Note: the PDK is modified. The flow below ran on ASAP7 with modified .lib files, in which the cells' delays, pin capacitances and power were randomly rescaled. The results are therefore not those of the original ASAP7. The other PDK files (.lef, .gds, wire RC) are unchanged.

[src/rtl/controller_fsm_pkg.sv]
// Shared types and encodings for the multicycle controller: states, opcode/ext
// fields, ALU ops, branch conditions, PSR bit positions and writeback mux codes.
package controller_pkg;

  localparam int WIDTH   = 16;
  localparam int REGBITS = 4;

  typedef enum logic [3:0] {
    S_RST, S_FETCH, S_DECODE, S_EXEC, S_SHIFT,
    S_LD_ADDR, S_LD_WB, S_ST_ADDR, S_ST_WR,
    S_JAL, S_JCOND, S_BCOND, S_HALT
  } state_t;

  localparam logic [3:0] OP_RTYPE = 4'b0000;
  localparam logic [3:0] OP_ANDI  = 4'b0001;
  localparam logic [3:0] OP_ORI   = 4'b0010;
  localparam logic [3:0] OP_XORI  = 4'b0011;
  localparam logic [3:0] OP_MEM   = 4'b0100;
  localparam logic [3:0] OP_ADDI  = 4'b0101;
  localparam logic [3:0] OP_SHIFT = 4'b1000;
  localparam logic [3:0] OP_SUBI  = 4'b1001;
  localparam logic [3:0] OP_CMPI  = 4'b1011;
  localparam logic [3:0] OP_BCOND = 4'b1100;
  localparam logic [3:0] OP_MOVI  = 4'b1101;
  localparam logic [3:0] OP_LUI   = 4'b1111;

  localparam logic [3:0] EXT_LOAD  = 4'b0000;
  localparam logic [3:0] EXT_STOR  = 4'b0100;
  localparam logic [3:0] EXT_JAL   = 4'b1000;
  localparam logic [3:0] EXT_JCOND = 4'b1100;

  localparam logic [3:0] ALU_ADD = 4'b0000;
  localparam logic [3:0] ALU_SUB = 4'b0001;
  localparam logic [3:0] ALU_AND = 4'b0010;
  localparam logic [3:0] ALU_OR  = 4'b0011;
  localparam logic [3:0] ALU_XOR = 4'b0100;
  localparam logic [3:0] ALU_MOV = 4'b0101;
  localparam logic [3:0] ALU_LUI = 4'b0110;
  localparam logic [3:0] ALU_CMP = 4'b0111;

  localparam logic [3:0] CC_EQ = 4'b0000;
  localparam logic [3:0] CC_NE = 4'b0001;
  localparam logic [3:0] CC_CS = 4'b0010;
  localparam logic [3:0] CC_CC = 4'b0011;
  localparam logic [3:0] CC_HI = 4'b0100;
  localparam logic [3:0] CC_LS = 4'b0101;
  localparam logic [3:0] CC_GT = 4'b0110;
  localparam logic [3:0] CC_LE = 4'b0111;
  localparam logic [3:0] CC_FS = 4'b1000;
  localparam logic [3:0] CC_FC = 4'b1001;
  localparam logic [3:0] CC_LO = 4'b1010;
  localparam logic [3:0] CC_HS = 4'b1011;
  localparam logic [3:0] CC_LT = 4'b1100;
  localparam logic [3:0] CC_GE = 4'b1101;
  localparam logic [3:0] CC_UC = 4'b1110;

  localparam int PSR_C = 0;
  localparam int PSR_L = 2;
  localparam int PSR_F = 5;
  localparam int PSR_Z = 6;
  localparam int PSR_N = 7;

  localparam logic [1:0] CR_ALU   = 2'b00;
  localparam logic [1:0] CR_SHIFT = 2'b01;
  localparam logic [1:0] CR_MEM   = 2'b10;
  localparam logic [1:0] CR_PC    = 2'b11;

  // Immediate opcodes map onto the same ALU ops their R-type twins use.
  function automatic logic [3:0] imm_alu(input logic [3:0] op);
    case (op)
      OP_ADDI: imm_alu = ALU_ADD;
      OP_SUBI: imm_alu = ALU_SUB;
      OP_CMPI: imm_alu = ALU_CMP;
      OP_ANDI: imm_alu = ALU_AND;
      OP_ORI:  imm_alu = ALU_OR;
      OP_XORI: imm_alu = ALU_XOR;
      OP_MOVI: imm_alu = ALU_MOV;
      OP_LUI:  imm_alu = ALU_LUI;
      default: imm_alu = ALU_ADD;
    endcase
  endfunction

endpackage

[src/rtl/controller_fsm_if.sv]
// Datapath control bundle: instruction word and flags in, enables/selects out.
// master = controller side, slave = datapath side.
interface controller_fsm_if #(
  parameter int WIDTH   = 16,
  parameter int REGBITS = 4
);
  logic [WIDTH-1:0]   instr;
  logic [7:0]         PSROut;
  logic               PCEN, PSREN, nextInstruction, updateAddress;
  logic               StoreReg, WriteData, regWrite;
  logic               ZeroExtend, PCinstruction, SrcB, shiftType;
  logic               JmpEN, BranchEN, JALEN;
  logic [REGBITS-1:0] ALUcond;
  logic [7:0]         shiftAmt;
  logic [1:0]         chooseResult;

  modport master (
    input  instr, PSROut,
    output PCEN, PSREN, nextInstruction, updateAddress, StoreReg, WriteData,
           regWrite, ZeroExtend, PCinstruction, SrcB, shiftType, JmpEN,
           BranchEN, JALEN, ALUcond, shiftAmt, chooseResult
  );

  modport slave (
    output instr, PSROut,
    input  PCEN, PSREN, nextInstruction, updateAddress, StoreReg, WriteData,
           regWrite, ZeroExtend, PCinstruction, SrcB, shiftType, JmpEN,
           BranchEN, JALEN, ALUcond, shiftAmt, chooseResult
  );
endinterface

[src/rtl/controller_fsm_cond_eval.sv]
// Branch/jump condition evaluator: 4-bit condition code against PSR flags.
module cond_eval
  import controller_pkg::*;
(
  input  logic [3:0] cond_i,
  input  logic [7:0] psr_i,
  output logic       taken_o
);

  logic c, l, f, z, n;
  logic unused_psr;

  assign c = psr_i[PSR_C];
  assign l = psr_i[PSR_L];
  assign f = psr_i[PSR_F];
  assign z = psr_i[PSR_Z];
  assign n = psr_i[PSR_N];
  assign unused_psr = ^{psr_i[4:3], psr_i[1]};

  always_comb begin
    taken_o = 1'b0;
    case (cond_i)
      CC_EQ: taken_o = z;
      CC_NE: taken_o = ~z;
      CC_CS: taken_o = c;
      CC_CC: taken_o = ~c;
      CC_HI: taken_o = l;
      CC_LS: taken_o = ~l;
      CC_GT: taken_o = n;
      CC_LE: taken_o = ~n;
      CC_FS: taken_o = f;
      CC_FC: taken_o = ~f;
      CC_LO: taken_o = ~l & ~z;
      CC_HS: taken_o = l | z;
      CC_LT: taken_o = ~n & ~z;
      CC_GE: taken_o = n | z;
      CC_UC: taken_o = 1'b1;
      default: taken_o = 1'b0;
    endcase
  end

endmodule

[src/rtl/controller_fsm.sv]
// Multicycle Moore control FSM driving all datapath enables/selects.
// HALT_ON_ILLEGAL_EN: undefined encodings park in HALT instead of acting as a NOP.
module controller_fsm
  import controller_pkg::*;
#(
  parameter int WIDTH   = controller_pkg::WIDTH,
  parameter int REGBITS = controller_pkg::REGBITS
) (
  input  logic              clk,
  input  logic              reset,
  controller_fsm_if.master  dp
);

  state_t state_q, state_d;

  logic [WIDTH-1:0]   instr_w;
  logic [3:0]         op, rdest, ext;
  logic [3:0]         alu;
  logic               taken;

  assign instr_w = dp.instr;
  assign op      = instr_w[15:12];
  assign rdest   = instr_w[11:8];
  assign ext     = instr_w[7:4];
  assign alu     = (op == OP_RTYPE) ? ext : imm_alu(op);

  cond_eval u_cond (
    .cond_i  (rdest),
    .psr_i   (dp.PSROut),
    .taken_o (taken)
  );

  always_ff @(posedge clk or posedge reset) begin
    if (reset) state_q <= S_RST;
    else       state_q <= state_d;
  end

  always_comb begin
    state_d            = state_q;
    dp.PCEN            = 1'b0;
    dp.PSREN           = 1'b0;
    dp.nextInstruction = 1'b0;
    dp.updateAddress   = 1'b0;
    dp.StoreReg        = 1'b0;
    dp.WriteData       = 1'b0;
    dp.regWrite        = 1'b0;
    dp.ZeroExtend      = 1'b0;
    dp.PCinstruction   = 1'b0;
    dp.SrcB            = 1'b0;
    dp.shiftType       = 1'b0;
    dp.JmpEN           = 1'b0;
    dp.BranchEN        = 1'b0;
    dp.JALEN           = 1'b0;
    dp.ALUcond         = '0;
    dp.shiftAmt        = 8'h00;
    dp.chooseResult    = CR_ALU;

    case (state_q)
      S_RST: state_d = S_FETCH;

      S_FETCH: begin
        dp.PCinstruction   = 1'b1;
        dp.nextInstruction = 1'b1;
        dp.PCEN            = 1'b1;
        state_d            = S_DECODE;
      end

      S_DECODE: begin
        case (op)
          OP_RTYPE, OP_ADDI, OP_SUBI, OP_CMPI, OP_ANDI,
          OP_ORI, OP_XORI, OP_MOVI, OP_LUI: state_d = S_EXEC;
          OP_SHIFT: state_d = S_SHIFT;
          OP_BCOND: state_d = S_BCOND;
          OP_MEM: begin
            case (ext)
              EXT_LOAD:  state_d = S_LD_ADDR;
              EXT_STOR:  state_d = S_ST_ADDR;
              EXT_JAL:   state_d = S_JAL;
              EXT_JCOND: state_d = S_JCOND;
`ifdef HALT_ON_ILLEGAL_EN
              default:   state_d = S_HALT;
`else
              default:   state_d = S_FETCH;
`endif
            endcase
          end
`ifdef HALT_ON_ILLEGAL_EN
          default: state_d = S_HALT;
`else
          default: state_d = S_FETCH;
`endif
        endcase
      end

      // R-type and immediate forms share one ALU op, so flag/write rules key off it.
      S_EXEC: begin
        dp.ALUcond    = alu[REGBITS-1:0];
        dp.SrcB       = (op != OP_RTYPE);
        dp.ZeroExtend = (op == OP_ANDI) || (op == OP_ORI) || (op == OP_XORI);
        dp.regWrite   = (alu != ALU_CMP);
        dp.PSREN      = (alu == ALU_ADD) || (alu == ALU_SUB) || (alu == ALU_CMP);
        state_d       = S_FETCH;
      end

      S_SHIFT: begin
        dp.shiftType    = ~ext[2];
        dp.shiftAmt     = instr_w[7:0];
        dp.chooseResult = CR_SHIFT;
        dp.regWrite     = 1'b1;
        state_d         = S_FETCH;
      end

      S_LD_ADDR: begin
        dp.updateAddress = 1'b1;
        state_d          = S_LD_WB;
      end

      S_LD_WB: begin
        dp.chooseResult = CR_MEM;
        dp.regWrite     = 1'b1;
        state_d         = S_FETCH;
      end

      S_ST_ADDR: begin
        dp.updateAddress = 1'b1;
        state_d          = S_ST_WR;
      end

      S_ST_WR: begin
        dp.StoreReg  = 1'b1;
        dp.WriteData = 1'b1;
        state_d      = S_FETCH;
      end

      S_BCOND: begin
        dp.BranchEN = taken;
        dp.PCEN     = taken;
        state_d     = S_FETCH;
      end

      S_JCOND: begin
        dp.JmpEN = taken;
        dp.PCEN  = taken;
        state_d  = S_FETCH;
      end

      S_JAL: begin
        dp.JALEN        = 1'b1;
        dp.chooseResult = CR_PC;
        dp.regWrite     = 1'b1;
        dp.PCEN         = 1'b1;
        state_d         = S_FETCH;
      end

      S_HALT: state_d = S_HALT;

      default: state_d = S_RST;
    endcase
  end

endmodule

[src/flat_wrapper.sv]
// flat-port wrapper written by rule: the top's interface ports become plain ports
module controller_fsm_flat import controller_pkg::*;
#(
  parameter int WIDTH   = controller_pkg::WIDTH,
  parameter int REGBITS = controller_pkg::REGBITS
)
  (clk, reset, dp_instr, dp_PSROut, dp_PCEN, dp_PSREN, dp_nextInstruction, dp_updateAddress, dp_StoreReg, dp_WriteData, dp_regWrite, dp_ZeroExtend, dp_PCinstruction, dp_SrcB, dp_shiftType, dp_JmpEN, dp_BranchEN, dp_JALEN, dp_ALUcond, dp_shiftAmt, dp_chooseResult);
  controller_fsm_if #(.WIDTH(WIDTH), .REGBITS(REGBITS)) dp_i ();
  input  logic clk;
  input  logic reset;
  input wire logic [$bits(dp_i.instr)-1:0] dp_instr;
  input wire logic [$bits(dp_i.PSROut)-1:0] dp_PSROut;
  output wire logic [$bits(dp_i.PCEN)-1:0] dp_PCEN;
  output wire logic [$bits(dp_i.PSREN)-1:0] dp_PSREN;
  output wire logic [$bits(dp_i.nextInstruction)-1:0] dp_nextInstruction;
  output wire logic [$bits(dp_i.updateAddress)-1:0] dp_updateAddress;
  output wire logic [$bits(dp_i.StoreReg)-1:0] dp_StoreReg;
  output wire logic [$bits(dp_i.WriteData)-1:0] dp_WriteData;
  output wire logic [$bits(dp_i.regWrite)-1:0] dp_regWrite;
  output wire logic [$bits(dp_i.ZeroExtend)-1:0] dp_ZeroExtend;
  output wire logic [$bits(dp_i.PCinstruction)-1:0] dp_PCinstruction;
  output wire logic [$bits(dp_i.SrcB)-1:0] dp_SrcB;
  output wire logic [$bits(dp_i.shiftType)-1:0] dp_shiftType;
  output wire logic [$bits(dp_i.JmpEN)-1:0] dp_JmpEN;
  output wire logic [$bits(dp_i.BranchEN)-1:0] dp_BranchEN;
  output wire logic [$bits(dp_i.JALEN)-1:0] dp_JALEN;
  output wire logic [$bits(dp_i.ALUcond)-1:0] dp_ALUcond;
  output wire logic [$bits(dp_i.shiftAmt)-1:0] dp_shiftAmt;
  output wire logic [$bits(dp_i.chooseResult)-1:0] dp_chooseResult;
  assign dp_i.instr = dp_instr;
  assign dp_i.PSROut = dp_PSROut;
  assign dp_PCEN = dp_i.PCEN;
  assign dp_PSREN = dp_i.PSREN;
  assign dp_nextInstruction = dp_i.nextInstruction;
  assign dp_updateAddress = dp_i.updateAddress;
  assign dp_StoreReg = dp_i.StoreReg;
  assign dp_WriteData = dp_i.WriteData;
  assign dp_regWrite = dp_i.regWrite;
  assign dp_ZeroExtend = dp_i.ZeroExtend;
  assign dp_PCinstruction = dp_i.PCinstruction;
  assign dp_SrcB = dp_i.SrcB;
  assign dp_shiftType = dp_i.shiftType;
  assign dp_JmpEN = dp_i.JmpEN;
  assign dp_BranchEN = dp_i.BranchEN;
  assign dp_JALEN = dp_i.JALEN;
  assign dp_ALUcond = dp_i.ALUcond;
  assign dp_shiftAmt = dp_i.shiftAmt;
  assign dp_chooseResult = dp_i.chooseResult;
  controller_fsm #(.WIDTH(WIDTH), .REGBITS(REGBITS)) u_core (.clk(clk), .reset(reset), .dp(dp_i));
endmodule
[config.mk]
export PLATFORM = asap7
export DESIGN_NAME = controller_fsm_flat
export DESIGN_NICKNAME = d
export VERILOG_FILES = /design/src/rtl/controller_fsm_pkg.sv /design/src/rtl/controller_fsm_if.sv /design/src/rtl/controller_fsm_cond_eval.sv /design/src/rtl/controller_fsm.sv /design/src/flat_wrapper.sv
export SDC_FILE = /design/constraint.sdc
export NUM_CORES = 1
export LEC_CHECK = 0
export BUFFER_PORTS_ARGS = -buffer_cell BUFx2_ASAP7_75t_R
export CELL_PAD_IN_SITES_DETAIL_PLACEMENT = 2
export CELL_PAD_IN_SITES_GLOBAL_PLACEMENT = 2
export CORE_MARGIN = 1
export CORE_UTILIZATION = 25
export CORNER = WC
export DETAILED_ROUTE_END_ITERATION = 8
export GPL_TIMING_DRIVEN = 0
export HOLD_SLACK_MARGIN = 3.0
export PLACE_DENSITY_LB_ADDON = 0.08
export SYNTH_ARGS = -nofsm -noshare
export SYNTH_HDL_FRONTEND = slang
export SYNTH_HIERARCHICAL = 1
export SYNTH_MINIMUM_KEEP_SIZE = 0
export SYNTH_SLANG_ARGS = --single-unit
export WC_NLDM_LIB_FILES = /design/modified/asap7sc7p5t_AO_RVT_SS_nldm_211120.lib /design/modified/asap7sc7p5t_INVBUF_RVT_SS_nldm_220122.lib /design/modified/asap7sc7p5t_OA_RVT_SS_nldm_211120.lib /design/modified/asap7sc7p5t_SIMPLE_RVT_SS_nldm_211120.lib /design/modified/asap7sc7p5t_SEQ_RVT_SS_nldm_220123.lib
[constraint.sdc]
# times in ps, capacitances in fF
create_clock -name clk -period 260 [get_ports clk]
set_input_delay 13 -clock clk [delete_from_list [all_inputs] [get_ports clk]]
set_output_delay 13 -clock clk [all_outputs]
set_load 2 [all_outputs]
[asap7_excerpts/config.mk]
# Some lines of asap7/config.mk
# The design's config.mk overrides what is set with ?=.
export DONT_USE_CELLS          = *x1p*_ASAP7* *xp*_ASAP7*
export DONT_USE_CELLS          += SDF* ICG*
export IO_PLACER_H             ?= M4
export IO_PLACER_V             ?= M5
export PLACE_DENSITY ?= 0.60
export MIN_ROUTING_LAYER       ?= M2
export MIN_CLK_ROUTING_LAYER   ?= M4
export MAX_ROUTING_LAYER       ?= M7
[asap7_excerpts/tech.lef]
# Some lines of asap7/lef/asap7_tech_1x_201209.lef
LAYER M2
  TYPE ROUTING ;
  DIRECTION HORIZONTAL ;
  WIDTH 0.018 ;
  PITCH 0.045 0.036 ;
END M2
LAYER M3
  TYPE ROUTING ;
  DIRECTION VERTICAL ;
  PITCH 0.036 ;
  WIDTH 0.018 ;
END M3
LAYER M4
  TYPE ROUTING ;
  DIRECTION HORIZONTAL ;
  PITCH 0.048 ;
  WIDTH 0.024 ;
END M4
LAYER M5
  TYPE ROUTING ;
  DIRECTION VERTICAL ;
  PITCH 0.048 ;
  WIDTH 0.024 ;
END M5
LAYER M6
  TYPE ROUTING ;
  DIRECTION HORIZONTAL ;
  PITCH 0.064 ;
  WIDTH 0.032 ;
END M6
LAYER M7
  TYPE ROUTING ;
  DIRECTION VERTICAL ;
  PITCH 0.064 ;
  WIDTH 0.032 ;
  TYPE ROUTING ;
  DIRECTION VERTICAL ;
END M7
# Some lines of asap7/lef/asap7sc7p5t_28_R_1x_220121a.lef
SITE asap7sc7p5t
  CLASS CORE ;
  SIZE 0.054 BY 0.270 ;
END asap7sc7p5t
[asap7_excerpts/setRC.tcl]
# Some lines of asap7/setRC.tcl
# Resistance in kohm and capacitance in fF, per um of wire. Final timing uses extracted values instead.
set_layer_rc -layer M2 -resistance 4.62311E-02 -capacitance 1.84542E-01
set_layer_rc -layer M3 -resistance 3.63251E-02 -capacitance 1.53955E-01
set_layer_rc -layer M4 -resistance 2.03083E-02 -capacitance 1.89434E-01
set_layer_rc -layer M5 -resistance 1.93005E-02 -capacitance 1.71593E-01
set_layer_rc -layer M6 -resistance 1.18619E-02 -capacitance 1.76146E-01
set_layer_rc -layer M7 -resistance 1.25311E-02 -capacitance 1.47030E-01
set_wire_rc -signal -resistance 3.23151E-02 -capacitance 1.73323E-01
set_wire_rc -clock -resistance 5.13971E-02 -capacitance 1.44549E-01
[asap7_excerpts/modified/cells.lib]
/* modified .lib (not the original values) */
/* An excerpt, not the whole library; the values are the modified ones that the flow read. Cells:
   for some kinds of gate, the type with the most instances after synthesis of run 1. Some cells of
   the worst setup path after synthesis of run 1 are included. Delay tables are given for some arcs
   of that path, cut to the rows and columns near its slews and loads. Of an arc's conditions, only
   those that set its delay on the path are kept. Further tables are examples, with their first few
   index points only. All files have the units and conditions of the first. Everything else is left
   out. */
/* /design/modified/asap7sc7p5t_AO_RVT_SS_nldm_211120.lib (modified) */
library (asap7sc7p5t_AO_RVT_SS_nldm_211120) {
  delay_model : table_lookup;
  capacitive_load_unit (1,ff);
  leakage_power_unit : "1pW";
  time_unit : "1ps";
  voltage_unit : "1V";
  input_threshold_pct_fall : 50;
  input_threshold_pct_rise : 50;
  nom_voltage : 0.63;
  output_threshold_pct_fall : 50;
  output_threshold_pct_rise : 50;
  slew_lower_threshold_pct_fall : 10;
  slew_lower_threshold_pct_rise : 10;
  slew_upper_threshold_pct_fall : 90;
  slew_upper_threshold_pct_rise : 90;
  lu_table_template (delay_template_7x7_x1) {
    variable_1 : input_net_transition;
    variable_2 : total_output_net_capacitance;
  }
  power_lut_template (power_template_7x7_x1) {
    variable_1 : input_transition_time;
    variable_2 : total_output_net_capacitance;
  }
  cell (AO21x1_ASAP7_75t_R) {
    area : 0.08748;
    leakage_power () {
      value : 1802.99;
    }
    pin (Y) {
      direction : output;
      function : "(A1 * A2) + (B)";
      timing () {
        related_pin : "B";
        timing_sense : positive_unate;
        timing_type : combinational;
        when : "(!A1 * A2)";
        cell_fall (delay_template_7x7_x1) {
          index_1 ("10, 20");
          index_2 ("1.44, 2.88");
          values ( \
            "33.0885, 40.1495", \
            "35.1851, 42.2462" \
          );
        }
      }
      internal_power () {
        related_pin : "B";
        when : "(!A1 * !A2)";
        rise_power (power_template_7x7_x1) {
          index_1 ("5, 10, 20");
          index_2 ("0.72, 1.44");
          values ( \
            "0.0701823, 0.0724846", \
            "0.0681493, 0.0705407", \
            "0.0644116, 0.0665275" \
          );
        }
      }
    }
    pin (A1) {
      direction : input;
      capacitance : 0.653423;
    }
    pin (A2) {
      direction : input;
      capacitance : 0.67088;
    }
    pin (B) {
      direction : input;
      capacitance : 0.672009;
    }
  }
}
/* /design/modified/asap7sc7p5t_INVBUF_RVT_SS_nldm_220122.lib (modified) */
library (asap7sc7p5t_INVBUF_RVT_SS_nldm_211120) {
  lu_table_template (delay_template_7x7_x1) {
    variable_1 : input_net_transition;
    variable_2 : total_output_net_capacitance;
  }
  cell (BUFx2_ASAP7_75t_R) {
    area : 0.0729;
    leakage_power () {
      value : 2432.81;
    }
    pin (Y) {
      direction : output;
      function : "A";
      timing () {
        related_pin : "A";
        timing_sense : positive_unate;
        timing_type : combinational;
        cell_rise (delay_template_7x7_x1) {
          index_1 ("5, 10");
          index_2 ("1.44, 2.88, 5.76");
          values ( \
            "14.1561, 17.2288, 22.8319", \
            "15.2564, 18.3428, 23.8883" \
          );
        }
      }
    }
    pin (A) {
      direction : input;
      capacitance : 0.592605;
    }
  }
  cell (INVx1_ASAP7_75t_R) {
    area : 0.04374;
    leakage_power () {
      value : 1060.74;
    }
    pin (Y) {
      direction : output;
      function : "!A";
      timing () {
        related_pin : "A";
        timing_sense : negative_unate;
        timing_type : combinational;
        cell_rise (delay_template_7x7_x1) {
          index_1 ("5, 10, 20");
          index_2 ("2.88, 5.76");
          values ( \
            "15.2824, 27.0812", \
            "16.4423, 28.2244", \
            "18.762, 30.5302" \
          );
        }
      }
    }
    pin (A) {
      direction : input;
      capacitance : 0.520889;
    }
  }
}
/* /design/modified/asap7sc7p5t_OA_RVT_SS_nldm_211120.lib (modified) */
library (asap7sc7p5t_OA_RVT_SS_nldm_211120) {
  lu_table_template (delay_template_7x7_x1) {
    variable_1 : input_net_transition;
    variable_2 : total_output_net_capacitance;
  }
  cell (OA21x2_ASAP7_75t_R) {
    area : 0.10206;
    leakage_power () {
      value : 4691.88;
    }
    pin (Y) {
      direction : output;
      function : "(A1 * B) + (A2 * B)";
      timing () {
        related_pin : "A2";
        timing_sense : positive_unate;
        timing_type : combinational;
        cell_fall (delay_template_7x7_x1) {
          index_1 ("10, 20, 40");
          index_2 ("1.44, 2.88");
          values ( \
            "21.0064, 23.9712", \
            "22.5384, 25.506", \
            "26.0116, 28.9642" \
          );
        }
      }
    }
    pin (A1) {
      direction : input;
      capacitance : 0.471965;
    }
    pin (A2) {
      direction : input;
      capacitance : 0.49949;
    }
    pin (B) {
      direction : input;
      capacitance : 0.489079;
    }
  }
}
/* /design/modified/asap7sc7p5t_SIMPLE_RVT_SS_nldm_211120.lib (modified) */
library (asap7sc7p5t_SIMPLE_RVT_SS_nldm_211120) {
  lu_table_template (delay_template_7x7_x1) {
    variable_1 : input_net_transition;
    variable_2 : total_output_net_capacitance;
  }
  power_lut_template (power_template_7x7_x1) {
    variable_1 : input_transition_time;
    variable_2 : total_output_net_capacitance;
  }
  cell (AND2x2_ASAP7_75t_R) {
    area : 0.08748;
    leakage_power () {
      value : 2936;
    }
    pin (Y) {
      direction : output;
      function : "(A * B)";
      internal_power () {
        related_pin : "B";
        rise_power (power_template_7x7_x1) {
          index_1 ("5, 10");
          index_2 ("1.44, 2.88");
          values ( \
            "0.148567, 0.155041", \
            "0.146751, 0.152795" \
          );
        }
      }
    }
    pin (A) {
      direction : input;
      capacitance : 0.501196;
    }
    pin (B) {
      direction : input;
      capacitance : 0.549235;
    }
  }
  cell (AND4x1_ASAP7_75t_R) {
    area : 0.10206;
    pin (Y) {
      direction : output;
      function : "(A * B * C * D)";
      timing () {
        related_pin : "D";
        timing_sense : positive_unate;
        timing_type : combinational;
        cell_fall (delay_template_7x7_x1) {
          index_1 ("10, 20");
          index_2 ("1.44, 2.88, 5.76");
          values ( \
            "18.5056, 23.2117, 32.1846", \
            "20.7466, 25.4449, 34.418" \
          );
        }
      }
    }
    pin (A) {
      direction : input;
      capacitance : 0.619428;
    }
    pin (B) {
      direction : input;
      capacitance : 0.572254;
    }
    pin (C) {
      direction : input;
      capacitance : 0.568186;
    }
    pin (D) {
      direction : input;
      capacitance : 0.589659;
    }
  }
  cell (NAND2x1_ASAP7_75t_R) {
    area : 0.08748;
    leakage_power () {
      value : 1162.69;
    }
    pin (Y) {
      direction : output;
      function : "(!A) + (!B)";
      timing () {
        related_pin : "A";
        timing_sense : negative_unate;
        timing_type : combinational;
        cell_rise (delay_template_7x7_x1) {
          index_1 ("5, 10");
          index_2 ("0.72, 1.44");
          values ( \
            "14.0395, 18.4912", \
            "15.5816, 20.0715" \
          );
        }
      }
    }
    pin (A) {
      direction : input;
      capacitance : 0.934148;
    }
    pin (B) {
      direction : input;
      capacitance : 0.933688;
    }
  }
  cell (NOR2x1_ASAP7_75t_R) {
    area : 0.08748;
    leakage_power () {
      value : 2096.42;
    }
    pin (Y) {
      direction : output;
      function : "(!A * !B)";
      timing () {
        related_pin : "A";
        timing_sense : negative_unate;
        timing_type : combinational;
        cell_rise (delay_template_7x7_x1) {
          index_1 ("5, 10");
          index_2 ("0.72, 1.44, 2.88");
          values ( \
            "13.2475, 17.6651, 26.4038", \
            "14.798, 19.2483, 28.023" \
          );
        }
      }
    }
    pin (A) {
      direction : input;
      capacitance : 0.959009;
    }
    pin (B) {
      direction : input;
      capacitance : 0.974767;
    }
  }
  cell (OR3x1_ASAP7_75t_R) {
    area : 0.08748;
    leakage_power () {
      value : 1802.61;
    }
    pin (Y) {
      direction : output;
      function : "(A) + (B) + (C)";
    }
    pin (A) {
      direction : input;
      capacitance : 0.642539;
    }
    pin (B) {
      direction : input;
      capacitance : 0.597757;
    }
    pin (C) {
      direction : input;
      capacitance : 0.598366;
    }
  }
  cell (OR5x1_ASAP7_75t_R) {
    area : 0.11664;
    pin (Y) {
      direction : output;
      function : "(A) + (B) + (C) + (D) + (E)";
      timing () {
        related_pin : "A";
        timing_sense : positive_unate;
        timing_type : combinational;
        cell_fall (delay_template_7x7_x1) {
          index_1 ("5, 10, 20");
          index_2 ("0.72, 1.44, 2.88");
          values ( \
            "43.4534, 48.7001, 56.9648", \
            "43.844, 49.0806, 57.3679", \
            "44.9993, 50.2403, 58.5375" \
          );
        }
      }
    }
    pin (A) {
      direction : input;
      capacitance : 0.565178;
    }
    pin (B) {
      direction : input;
      capacitance : 0.508645;
    }
    pin (C) {
      direction : input;
      capacitance : 0.506837;
    }
    pin (D) {
      direction : input;
      capacitance : 0.508335;
    }
    pin (E) {
      direction : input;
      capacitance : 0.551854;
    }
  }
  cell (TIEHIx1_ASAP7_75t_R) {
    area : 0.04374;
    leakage_power () {
      value : 2.02005;
    }
    pin (H) {
      direction : output;
      function : "1";
    }
  }
  cell (XOR2x2_ASAP7_75t_R) {
    area : 0.16038;
    leakage_power () {
      value : 5496.86;
    }
    pin (Y) {
      direction : output;
      function : "(A * !B) + (!A * B)";
      timing () {
        related_pin : "B";
        timing_sense : negative_unate;
        timing_type : combinational;
        when : "A";
        cell_fall (delay_template_7x7_x1) {
          index_1 ("10, 20, 40");
          index_2 ("1.44, 2.88");
          values ( \
            "38.3056, 42.5561", \
            "40.6608, 44.9182", \
            "44.9049, 49.1646" \
          );
        }
      }
    }
    pin (A) {
      direction : input;
      capacitance : 0.813365;
    }
    pin (B) {
      direction : input;
      capacitance : 0.86511;
    }
  }
}
/* /design/modified/asap7sc7p5t_SEQ_RVT_SS_nldm_220123.lib (modified) */
library (asap7sc7p5t_SEQ_RVT_SS_nldm_220123) {
  lu_table_template (delay_template_7x7) {
    variable_1 : input_net_transition;
    variable_2 : total_output_net_capacitance;
  }
  power_lut_template (passive_power_template_7x1) {
    variable_1 : input_transition_time;
  }
  cell (DFFASRHQNx1_ASAP7_75t_R) {
    area : 0.37908;
    leakage_power () {
      value : 4164.57;
    }
    pin (QN) {
      direction : output;
      function : "IQN";
      timing () {
        related_pin : "CLK";
        timing_sense : non_unate;
        timing_type : rising_edge;
        cell_rise (delay_template_7x7) {
          index_1 ("5, 10");
          index_2 ("0.72, 1.44");
          values ( \
            "44.4925, 49.2897", \
            "45.5793, 50.3852" \
          );
        }
      }
    }
    pin (CLK) {
      direction : input;
      capacitance : 0.585876;
      internal_power () {
        when : "(!D * !RESETN * !SETN * !QN)";
        rise_power (passive_power_template_7x1) {
          index_1 ("5, 10, 20");
          values ( \
            "0.159201, 0.158022, 0.156155" \
          );
        }
      }
    }
    pin (D) {
      direction : input;
      capacitance : 0.712545;
    }
    pin (RESETN) {
      direction : input;
      capacitance : 0.950434;
    }
    pin (SETN) {
      direction : input;
      capacitance : 1.38565;
    }
    ff (IQN,IQNN) {
      clear : "!SETN";
      clocked_on : "CLK";
      next_state : "!D";
      preset : "!RESETN";
    }
  }
}
(results with the modified .lib)
# == Use of the excerpt's cells after synthesis of run 1 ==
# synth_cells_by_type
cell,n,area_um2
AND2x2,25,2.187
INVx1,17,0.744
AO21x1,13,1.137
BUFx2,8,0.583
NOR2x1,6,0.525
OA21x2,5,0.510
OR3x1,5,0.437
DFFASRHQNx1,4,1.516
AND4x1,4,0.408
NAND2x1,4,0.350
XOR2x2,3,0.481
OR5x1,1,0.117
TIEHIx1,1,0.044
types not in the excerpt (15),35,3.922
total,131,12.962

# == Slew, load and delay along the worst setup path after synthesis of run 1 ==
# No wires, ideal clock.
# synth_launch
kind,input port to output port
input_arrival_ps,13.0
# synth_path_arcs
cell,arc,edge_in_out,input_slew_ps,load_fF,arc_delay_ps
INVx1,A -> Y,fall -> rise,0.0,3.85,18.1
AO21x1,A1 -> Y,rise -> rise,37.2,0.87,29.4
XOR2x2,B -> Y,rise -> fall,17.6,0.50,37.3
OA21x2,A2 -> Y,fall -> fall,13.3,0.56,19.7
OR5x1,A -> Y,fall -> fall,7.6,0.58,42.6
AND4x1,D -> Y,fall -> fall,18.2,1.77,21.4
AO21x1,B -> Y,fall -> fall,14.4,2.00,36.8
# synth_path_end
t_arrival_ps,218.3
t_required_ps,247.0
setup_slack_ps,28.7

(results with the modified .lib)
==> results of run 1 <==
metal layers:
layer | global-route usage | part of all wire | vias up
M7 | 0 | 0 | -
M6 | 0 | 0 | 0
M5 | 0.0174 | 0.044 | 0
M4 | 0.0166 | 0.074 | 20
M3 | 0.106 | 0.47 | 65
M2 | 0.117 | 0.41 | 679
M1 | - | - | 553
repair_timing:
action | CTS | global route
setup buffers | 1 | 1
gates resized for setup | 11 | 0
endpoints found under the hold margin | 4 | 0
setup endpoints to repair | 4 | 1
pin swaps | 4 | 3
hold buffers | 1 | 0
cells by family (layout without fill, tap and decap cells):
family,Yosys count,count (layout),share of synthesized area
AO/OA/AOI/OAI,31,31,0.262
flip-flops,4,4,0.117
other,1,4,0.00337
AND/OR/NAND/NOR,63,63,0.444
buffers and inverters,29,81,0.136
XOR/XNOR,3,3,0.0371
cell type report:
cell class | instances | area [sq um] | share of cell area
clock buffer | 3 | 0.219 | 0.0116
multi-input combinational | 97 | 9.70 | 0.514
sequential | 4 | 1.52 | 0.0804
tap | 52 | 1.52 | 0.0804
inverter | 17 | 0.758 | 0.0402
tie | 4 | 0.175 | 0.00927
buffer | 12 | 1.02 | 0.0541
timing repair buffer | 49 | 3.97 | 0.210
through the flow:
step	instances	TNS (ps)	area [sq um]
final	238	0	18.9
after global routing	238	-5.48	18.9
after CTS	237	-3.30	18.8
after detailed placement	232	-48.3	18.0
after global placement	232	-35.0	18.0
after floorplan	134	0	13.1
cell usage in the layout, fill, tap and decap left out, types with 2 or more instances in the layout:
| cell type | netlist | final |
|---|---|---|
| XOR2x2 | 3 | 3 |
| OR2x2 | 2 | 2 |
| DFFASRHQNx1 | 4 | 4 |
| OA211x2 | 3 | 3 |
| AO32x1 | 2 | 2 |
| OR3x1 | 5 | 5 |
| NOR2x1 | 6 | 6 |
| AND4x1 | 4 | 4 |
| INVx1 | 17 | 16 |
| AND2x2 | 25 | 24 |
| NAND2x1 | 4 | 4 |
| AOI211x1 | 2 | 2 |
| AOI21x1 | 2 | 2 |
| BUFx2 | 8 | 57 |
| OA21x2 | 5 | 5 |
| OR4x1 | 4 | 4 |
| AO221x1 | 2 | 2 |
| TIEHIx1 | 1 | 4 |
| AND3x1 | 10 | 10 |
| BUFx3 | 2 | 3 |
| AO21x1 | 13 | 13 |
| BUFx12f | 0 | 2 |
path summary, 6_finish.rpt:
check                                  startpoint           endpoint  slack (ps)  cells past startpoint
min in group clk                      dp_instr[6]  u_core/state_q[0]          31                      3
worst max register to register  u_core/state_q[1]  u_core/state_q[3]          46                      6
worst max-delay path                  dp_instr[9]            dp_PCEN           2                      9
worst min register to register  u_core/state_q[0]  u_core/state_q[1]          88                      2
max in group asynchronous                   reset  u_core/state_q[0]         239                      3
worst min-delay path                        reset  u_core/state_q[3]          11                      3
worst min-delay path: cells and delay by family:
family / cells / cell delay [ps]
buf+inv: 3 / 47
power by group:
group,switching [W],leakage (nW),internal [W]
sequential,0.00000191,9.02,0.0000134
combinational,0.0000631,332,0.0000522
clock,0.00000621,3.65,0.00000739
==> flow_metrics.tcl, run 1 <==
set metrics [dict create \
    synthTopCellsByArea "AND2x2 17%, DFFASRHQNx1 12%, AO21x1 8.8%, AND3x1 6.7%, INVx1 5.7%" \
    htree_num_levels 1 \
    vias_per_cell 5.53 \
    synth_area_per_cell_sq_um 0.0989 \
    utilization 0.377 \
    cp_max_fo 4 \
    grt_pass1_wl_um 616 \
    hold_violations 0 \
    crit_buf_inv 2 \
    drt_iter0_drc 20 \
    gp_congestion 0.520 \
    cts-root-buf "BUFx2" \
    wl_m2_um 151 \
    relSlewSlack 0.849 \
    max_clock_freq_mhz 3870 \
    synth_top_cell_by_area "AND2x2" \
    dr.pass1.iters 3 \
    start_kind "input pin" \
    maxCapViolCount 0 \
    io_buffers 46 \
    wire_per_inst_um 1.53 \
    grt_pass1_vias 1373 \
    core_area_sq_um 50.0 \
    critical_path.slowest_cell "OR5x1" \
    grt_max_degree 11 \
    setup_slack_ps 1.55 \
    antenna_left 0 \
    clk_pin_slew_ps 9 \
    worstSetupPathType "input pin to output pin" \
    clock_latency_ps 28 \
    cp.required_ps 247 \
    synth.most_common_cell "AND2x2" \
    cp-end-kind "output pin" \
    die_w_um 9.20 \
    reg.largest.list "u_core/state_q: 4 flops" \
    area_delta_synth_final_pct 45.6 \
    ys.flop_type "DFFASRHQNx1" \
    clkSinkCount 4 \
    cts_made_buffers 3 \
    worst_slew_pin_slew_ps 48.4 \
    ys_types 28 \
    nFillCells 363 \
    slowest_delay_ps 46 \
    hold_slack_ps 11.2 \
    async_reset_ff_frac 1.00 \
    critPathArrivalTime_ps 245 \
    peakVddDrop_mv 0.994 \
    drive_gt1_frac 0.559 \
    finalCritPeriodShare 0.994 \
    p_per_area_mw_per_mm2 7670 \
    antenna_cells 0 \
    status "finished clean" \
    synth-seq-cells 4 \
    die_area_sq_um 84.6 \
    leakagePower_nw 345 \
    gr-usage-all-layers 0.0530 \
    wl_m3_um 170 \
    row_count 26 \
    cts_tree "done" \
    overflow 0 \
    cts_max_path_buffers 2 \
    num_vias 1317 \
    synthCells 131 \
    crit_path_frequent_cell "AO21x1" \
    fin_skew_ps 1.18 \
    hp-class "input pin to async pin" \
    dp_hpwl_um 329 \
    synth_commonest_cells "25 x AND2x2, 17 x INVx1, 13 x AO21x1" \
    slew_viol_final 0 \
    die_h_um 9.20 \
    syn_area_sq_um 13.0 \
    path_cells "BUFx12f > AND2x4 > AO21x1 > XOR2x2 > OA21x2 > OR5x1 > AND4x1 > AO21x1 > BUFx3" \
    drc 0 \
    period_needed_ps 258 \
    drt_wl_total_um 365 \
    largest_register_ffs 4 \
    yosysSeqAreaShare 0.117 \
    rsz0062_at_grt "true" \
    io_pins 54 \
    path_delay_family "simple AND/OR/NAND/NOR gates" \
    yosysWarnings 34 \
    finalSetupViolCount 0 \
    largest-register "u_core/state_q" \
    fin_nets 214 \
    pre_cts_slack_ps -25.1 \
    initial_utilization 0.259 \
    dr_wl_m4_um 27 \
    p_total_w 0.000145 \
    netlist.area_leader.share 0.169 \
]
No activity file was read; power rests on OpenSTA's default activity.
==> inputs of run 2 (changes only) <==
PLACE_DENSITY = 0.9   (was default)
PLACE_DENSITY_LB_ADDON = default   (was 0.08)
SKIP_CTS_REPAIR_TIMING = 1   (was default)
(results with the modified .lib)
==> flow_metrics.tcl, run 2 (same netlist as run 1, synthesis figures left out) <==
set metrics [dict create \
    status "complete, but fails checks" \
    violations "setup timing" \
    die_w_um 9.20 \
    maxCapViolCount 0 \
    fin_nets 215 \
    leakagePower_nw 333 \
    wl_m3_um 180 \
    finalSetupViolCount 1 \
    worst_slew_pin_slew_ps 50.3 \
    grt_pass1_wl_um 588 \
    gp_congestion 0.526 \
    dr.pass1.iters 3 \
    multi_input_area_sq_um 9.64 \
    slew_viol_final 0 \
    largest_register_ffs 4 \
    antenna_cells 0 \
    wl_m2_um 127 \
    wire_per_inst_um 1.51 \
    worstSetupPathType "input pin to output pin" \
    hp-class "input pin to async pin" \
    largest-register "u_core/state_q" \
    htree_num_levels 1 \
    cp_max_fo 7 \
    gr-usage-all-layers 0.0522 \
    hold_violations 0 \
    critPathArrivalTime_ps 249 \
    nFillCells 358 \
    area_delta_synth_final_pct 43.1 \
    initial_utilization 0.259 \
    seq_area_sq_um 1.52 \
    die_area_sq_um 84.6 \
    drt_wl_total_um 360 \
    cts-root-buf "BUFx2" \
    drt_iter0_drc 24 \
    num_vias 1354 \
    dr_wl_m4_um 28 \
    die_h_um 9.20 \
    relSlewSlack 0.843 \
    reg.largest.list "u_core/state_q: 4 flops" \
    p_per_area_mw_per_mm2 7880 \
    drc 0 \
    rsz0062_at_grt "true" \
    core_area_sq_um 50.0 \
    start_kind "input pin" \
    final_cell_mix "59 x BUFx2, 25 x AND2x2, 16 x INVx1" \
    finalCritPeriodShare 1.01 \
    clk_pin_slew_ps 9 \
    utilization 0.371 \
    antenna_left 0 \
    grt_max_degree 11 \
    final_common_cell "BUFx2" \
    io_buffers 46 \
    cp-end-kind "output pin" \
    clock_latency_ps 28 \
    cts_tree "done" \
    overflow 0 \
    drive_gt1_frac 0.561 \
    period_needed_ps 262 \
    fin_skew_ps 1.12 \
    dp_hpwl_um 314 \
    row_count 26 \
    max_clock_freq_mhz 3810 \
    vias_per_cell 5.67 \
    fin_tns_setup_ps -2.42 \
    hold_slack_ps 9.97 \
    peakVddDrop_mv 1.46 \
    cts_made_buffers 3 \
    setup_slack_ps -2.42 \
    cts_max_path_buffers 2 \
    grt_pass1_vias 1391 \
    cp.required_ps 247 \
    io_pins 54 \
    clkSinkCount 4 \
]
run 2: cell count changes in the layout (fill, tap and decap cells not counted), sizes merged:
cell  delta
BUF      +1
run 2: power breakdown:
group	leakage [nW]	switching, W	internal [W]
Clock	3.65	0.00000615	0.00000739
Sequential	9.02	0.00000346	0.0000134
Combinational	321	0.0000622	0.0000532
run 2: layout make-up:
cell class / instances / area share
multi-input cells: 97 / 0.520
repair buffers: 50 / 0.200
flip-flops and latches: 4 / 0.0818
well taps: 52 / 0.0818
plain buffers: 12 / 0.0550
inverters: 17 / 0.0409
clock buffers: 3 / 0.0118
tie cells: 4 / 0.00943
run 2: path summary, 6_finish.rpt:
check,endpoint,slack [ps],startpoint,depth (start not counted)
hold / removal,u_core/state_q[0],10,reset,3
setup / recovery,dp_PCEN,-2,dp_instr[9],9
min in group clk,u_core/state_q[0],29,dp_instr[6],3
max in group asynchronous,u_core/state_q[1],240,reset,3
hold reg to reg,u_core/state_q[2],93,u_core/state_q[1],2
setup reg to reg,u_core/state_q[3],50,u_core/state_q[1],6
run 2: metrics by stage:
| step | instances | setup WS [ps] | area [sq um] | total power [W] |
|---|---|---|---|---|
| 2_1_floorplan | 134 | 28.7 | 13.1 | 0.0000987 |
| 3_3_place_gp | 232 | -16.9 | 18.0 | 0.000127 |
| 3_5_place_dp | 232 | -19.0 | 18.0 | 0.000128 |
| 4_1_cts | 235 | -19.1 | 18.2 | 0.000142 |
| 5_1_grt | 239 | -7.25 | 18.5 | 0.000154 |
| 6_report | 239 | -2.42 | 18.5 | 0.000146 |
run 2: per-layer routing:
layer  up-vias  global-route usage  share of wire
M7           -                   0              0
M5           0              0.0229          0.067
M3          71               0.108           0.50
M1         555                   -              -
M6           0                   0              0
M4          39              0.0262          0.078
M2         689              0.0961           0.35
run 2: critical path, cell delays in order:
cell and delay (ps):
BUFx4f 16, AND2x2 19, AO21x1 29, XOR2x2 37
OA21x2 20, OR5x1 44, AND4x1 21, AO21x1 31
BUFx3 17
==> inputs of run 3 (changes only) <==
BUFFER_PORTS_ARGS = default   (was -buffer_cell BUFx2_ASAP7_75t_R)
CORE_UTILIZATION = 33   (was 25)
DONT_BUFFER_PORTS = 1   (was default)
PLACE_DENSITY = 0.89   (was 0.9)
clock period = 270 ps   (was 260 ps; I/O delays follow)
(results with the modified .lib)
==> flow_metrics.tcl, run 3 (same netlist as run 1, synthesis figures left out) <==
set metrics [dict create \
    worstSetupPathType "flip-flop to output pin" \
    critPathArrivalTime_ps 246 \
    row_count 22 \
    p_per_area_mw_per_mm2 7950 \
    dr.pass1.iters 2 \
    gr-usage-all-layers 0.0604 \
    maxCapViolCount 0 \
    gp_congestion 0.522 \
    area_delta_synth_final_pct 13.7 \
    peakVddDrop_mv 2.05 \
    dp_hpwl_um 285 \
    final_cell_mix "25 x AND2x2, 17 x INVx1, 13 x BUFx2, 13 x AO21x1, 10 x AND3x1" \
    nFillCells 271 \
    cp-end-kind "output pin" \
    overflow 0 \
    slew_viol_final 0 \
    cts_made_buffers 3 \
    core_area_sq_um 36.9 \
    grt_max_degree 11 \
    leakagePower_nw 235 \
    antenna_cells 0 \
    start_kind "flip-flop" \
    grt_pass1_wl_um 542 \
    htree_num_levels 1 \
    cts-root-buf "BUFx2" \
    antenna_left 0 \
    fin_skew_ps 1.15 \
    drive_gt1_frac 0.403 \
    reg.largest.list "u_core/state_q: 4 flops" \
    die_w_um 8.27 \
    clock_latency_ps 28 \
    finalCritPeriodShare 0.959 \
    path_cells "INVx1 > AND2x2 > AND3x1 > BUFx2 > AO221x1" \
    largest-register "u_core/state_q" \
    largest_register_ffs 4 \
    wire_per_inst_um 1.79 \
    drc 0 \
    clk_pin_slew_ps 9 \
    worst_slew_pin_slew_ps 63.2 \
    critical_path.slowest_cell "DFFASRHQNx1" \
    cp_max_fo 8 \
    fin_tns_setup_ps 0 \
    drt_wl_total_um 328 \
    p_total_w 0.000117 \
    grt_pass1_vias 1190 \
    hold_slack_ps 3.16 \
    status "finished clean" \
    drt_iter0_drc 44 \
    finalSetupViolCount 0 \
    relSlewSlack 0.802 \
    initial_utilization 0.351 \
    cts_tree "done" \
    rsz0062_at_grt "false" \
    cts_max_path_buffers 2 \
    io_buffers 0 \
    die_area_sq_um 68.3 \
    hp-class "input pin to async pin" \
    final_common_cell "AND2x2" \
    num_vias 1136 \
    fin_nets 167 \
    hold_violations 0 \
    max_clock_freq_mhz 3860 \
    cp.required_ps 257 \
    slowest_delay_ps 72 \
    period_needed_ps 259 \
    io_pins 54 \
    clkSinkCount 4 \
    vias_per_cell 6.21 \
    die_h_um 8.27 \
]
[run 3: cell count changes in the layout (fill, tap and decap cells not counted), sizes merged]
cell | previous run | this run
BUF | 65 | 17
[run 3: layout make-up]
cell class | instances | area [sq um] | share of cell area
inverters | 17 | 0.744 | 0.0504
flip-flops and latches | 4 | 1.52 | 0.103
repair buffers | 2 | 0.146 | 0.00989
multi-input cells | 97 | 9.64 | 0.654
clock buffers | 3 | 0.219 | 0.0148
well taps | 44 | 1.28 | 0.0870
plain buffers | 12 | 1.02 | 0.0692
tie cells | 4 | 0.175 | 0.0119
[run 3: metal layers]
metal / vias to the layer above / track usage / wire, um
M1: 459 / - / -
M2: 588 / 0.124 / 123
M3: 69 / 0.119 / 150
M4: 20 / 0.0313 / 40
M5: 0 / 0.0200 / 13
M6: 0 / 0 / 0
M7: - / 0 / 0
[run 3: final timing paths]
path | from | to | slack [ps] | cells past startpoint
worst max register to register | u_core/state_q[1] | u_core/state_q[3] | 58 | 6
max in group asynchronous | reset | u_core/state_q[3] | 255 | 3
worst max-delay path | u_core/state_q[0] | dp_regWrite | 11 | 5
worst min-delay path | reset | u_core/state_q[0] | 3 | 3
min in group clk | dp_instr[6] | u_core/state_q[0] | 14 | 2
worst min register to register | u_core/state_q[1] | u_core/state_q[2] | 94 | 2
[run 3: power by group]
part           switching (W)  leakage (nW)  internal, W
Sequential        0.00000503          9.02    0.0000129
Clock             0.00000614          3.65   0.00000712
Combinational      0.0000501           222    0.0000357
Total              0.0000612           235    0.0000558
[run 3: through the flow]
step                      cells  utilization  cell area (sq um)  setup WS, ps
final                       183        0.400               14.7          10.9
after global routing        183        0.400               14.7          1.02
after CTS                   181        0.396               14.6          9.71
after detailed placement    178        0.390               14.4          22.4
after global placement      178        0.390               14.4          26.5
after floorplan             134            -               13.1          37.7
[run 3: critical path: cells and delay by family (launching register included)]
kind	cells	cell delay (ps)
AOI/OAI and AO/OA	1	51
and+or+nand+nor	2	44
DFF	1	72
buffers and inverters	2	48
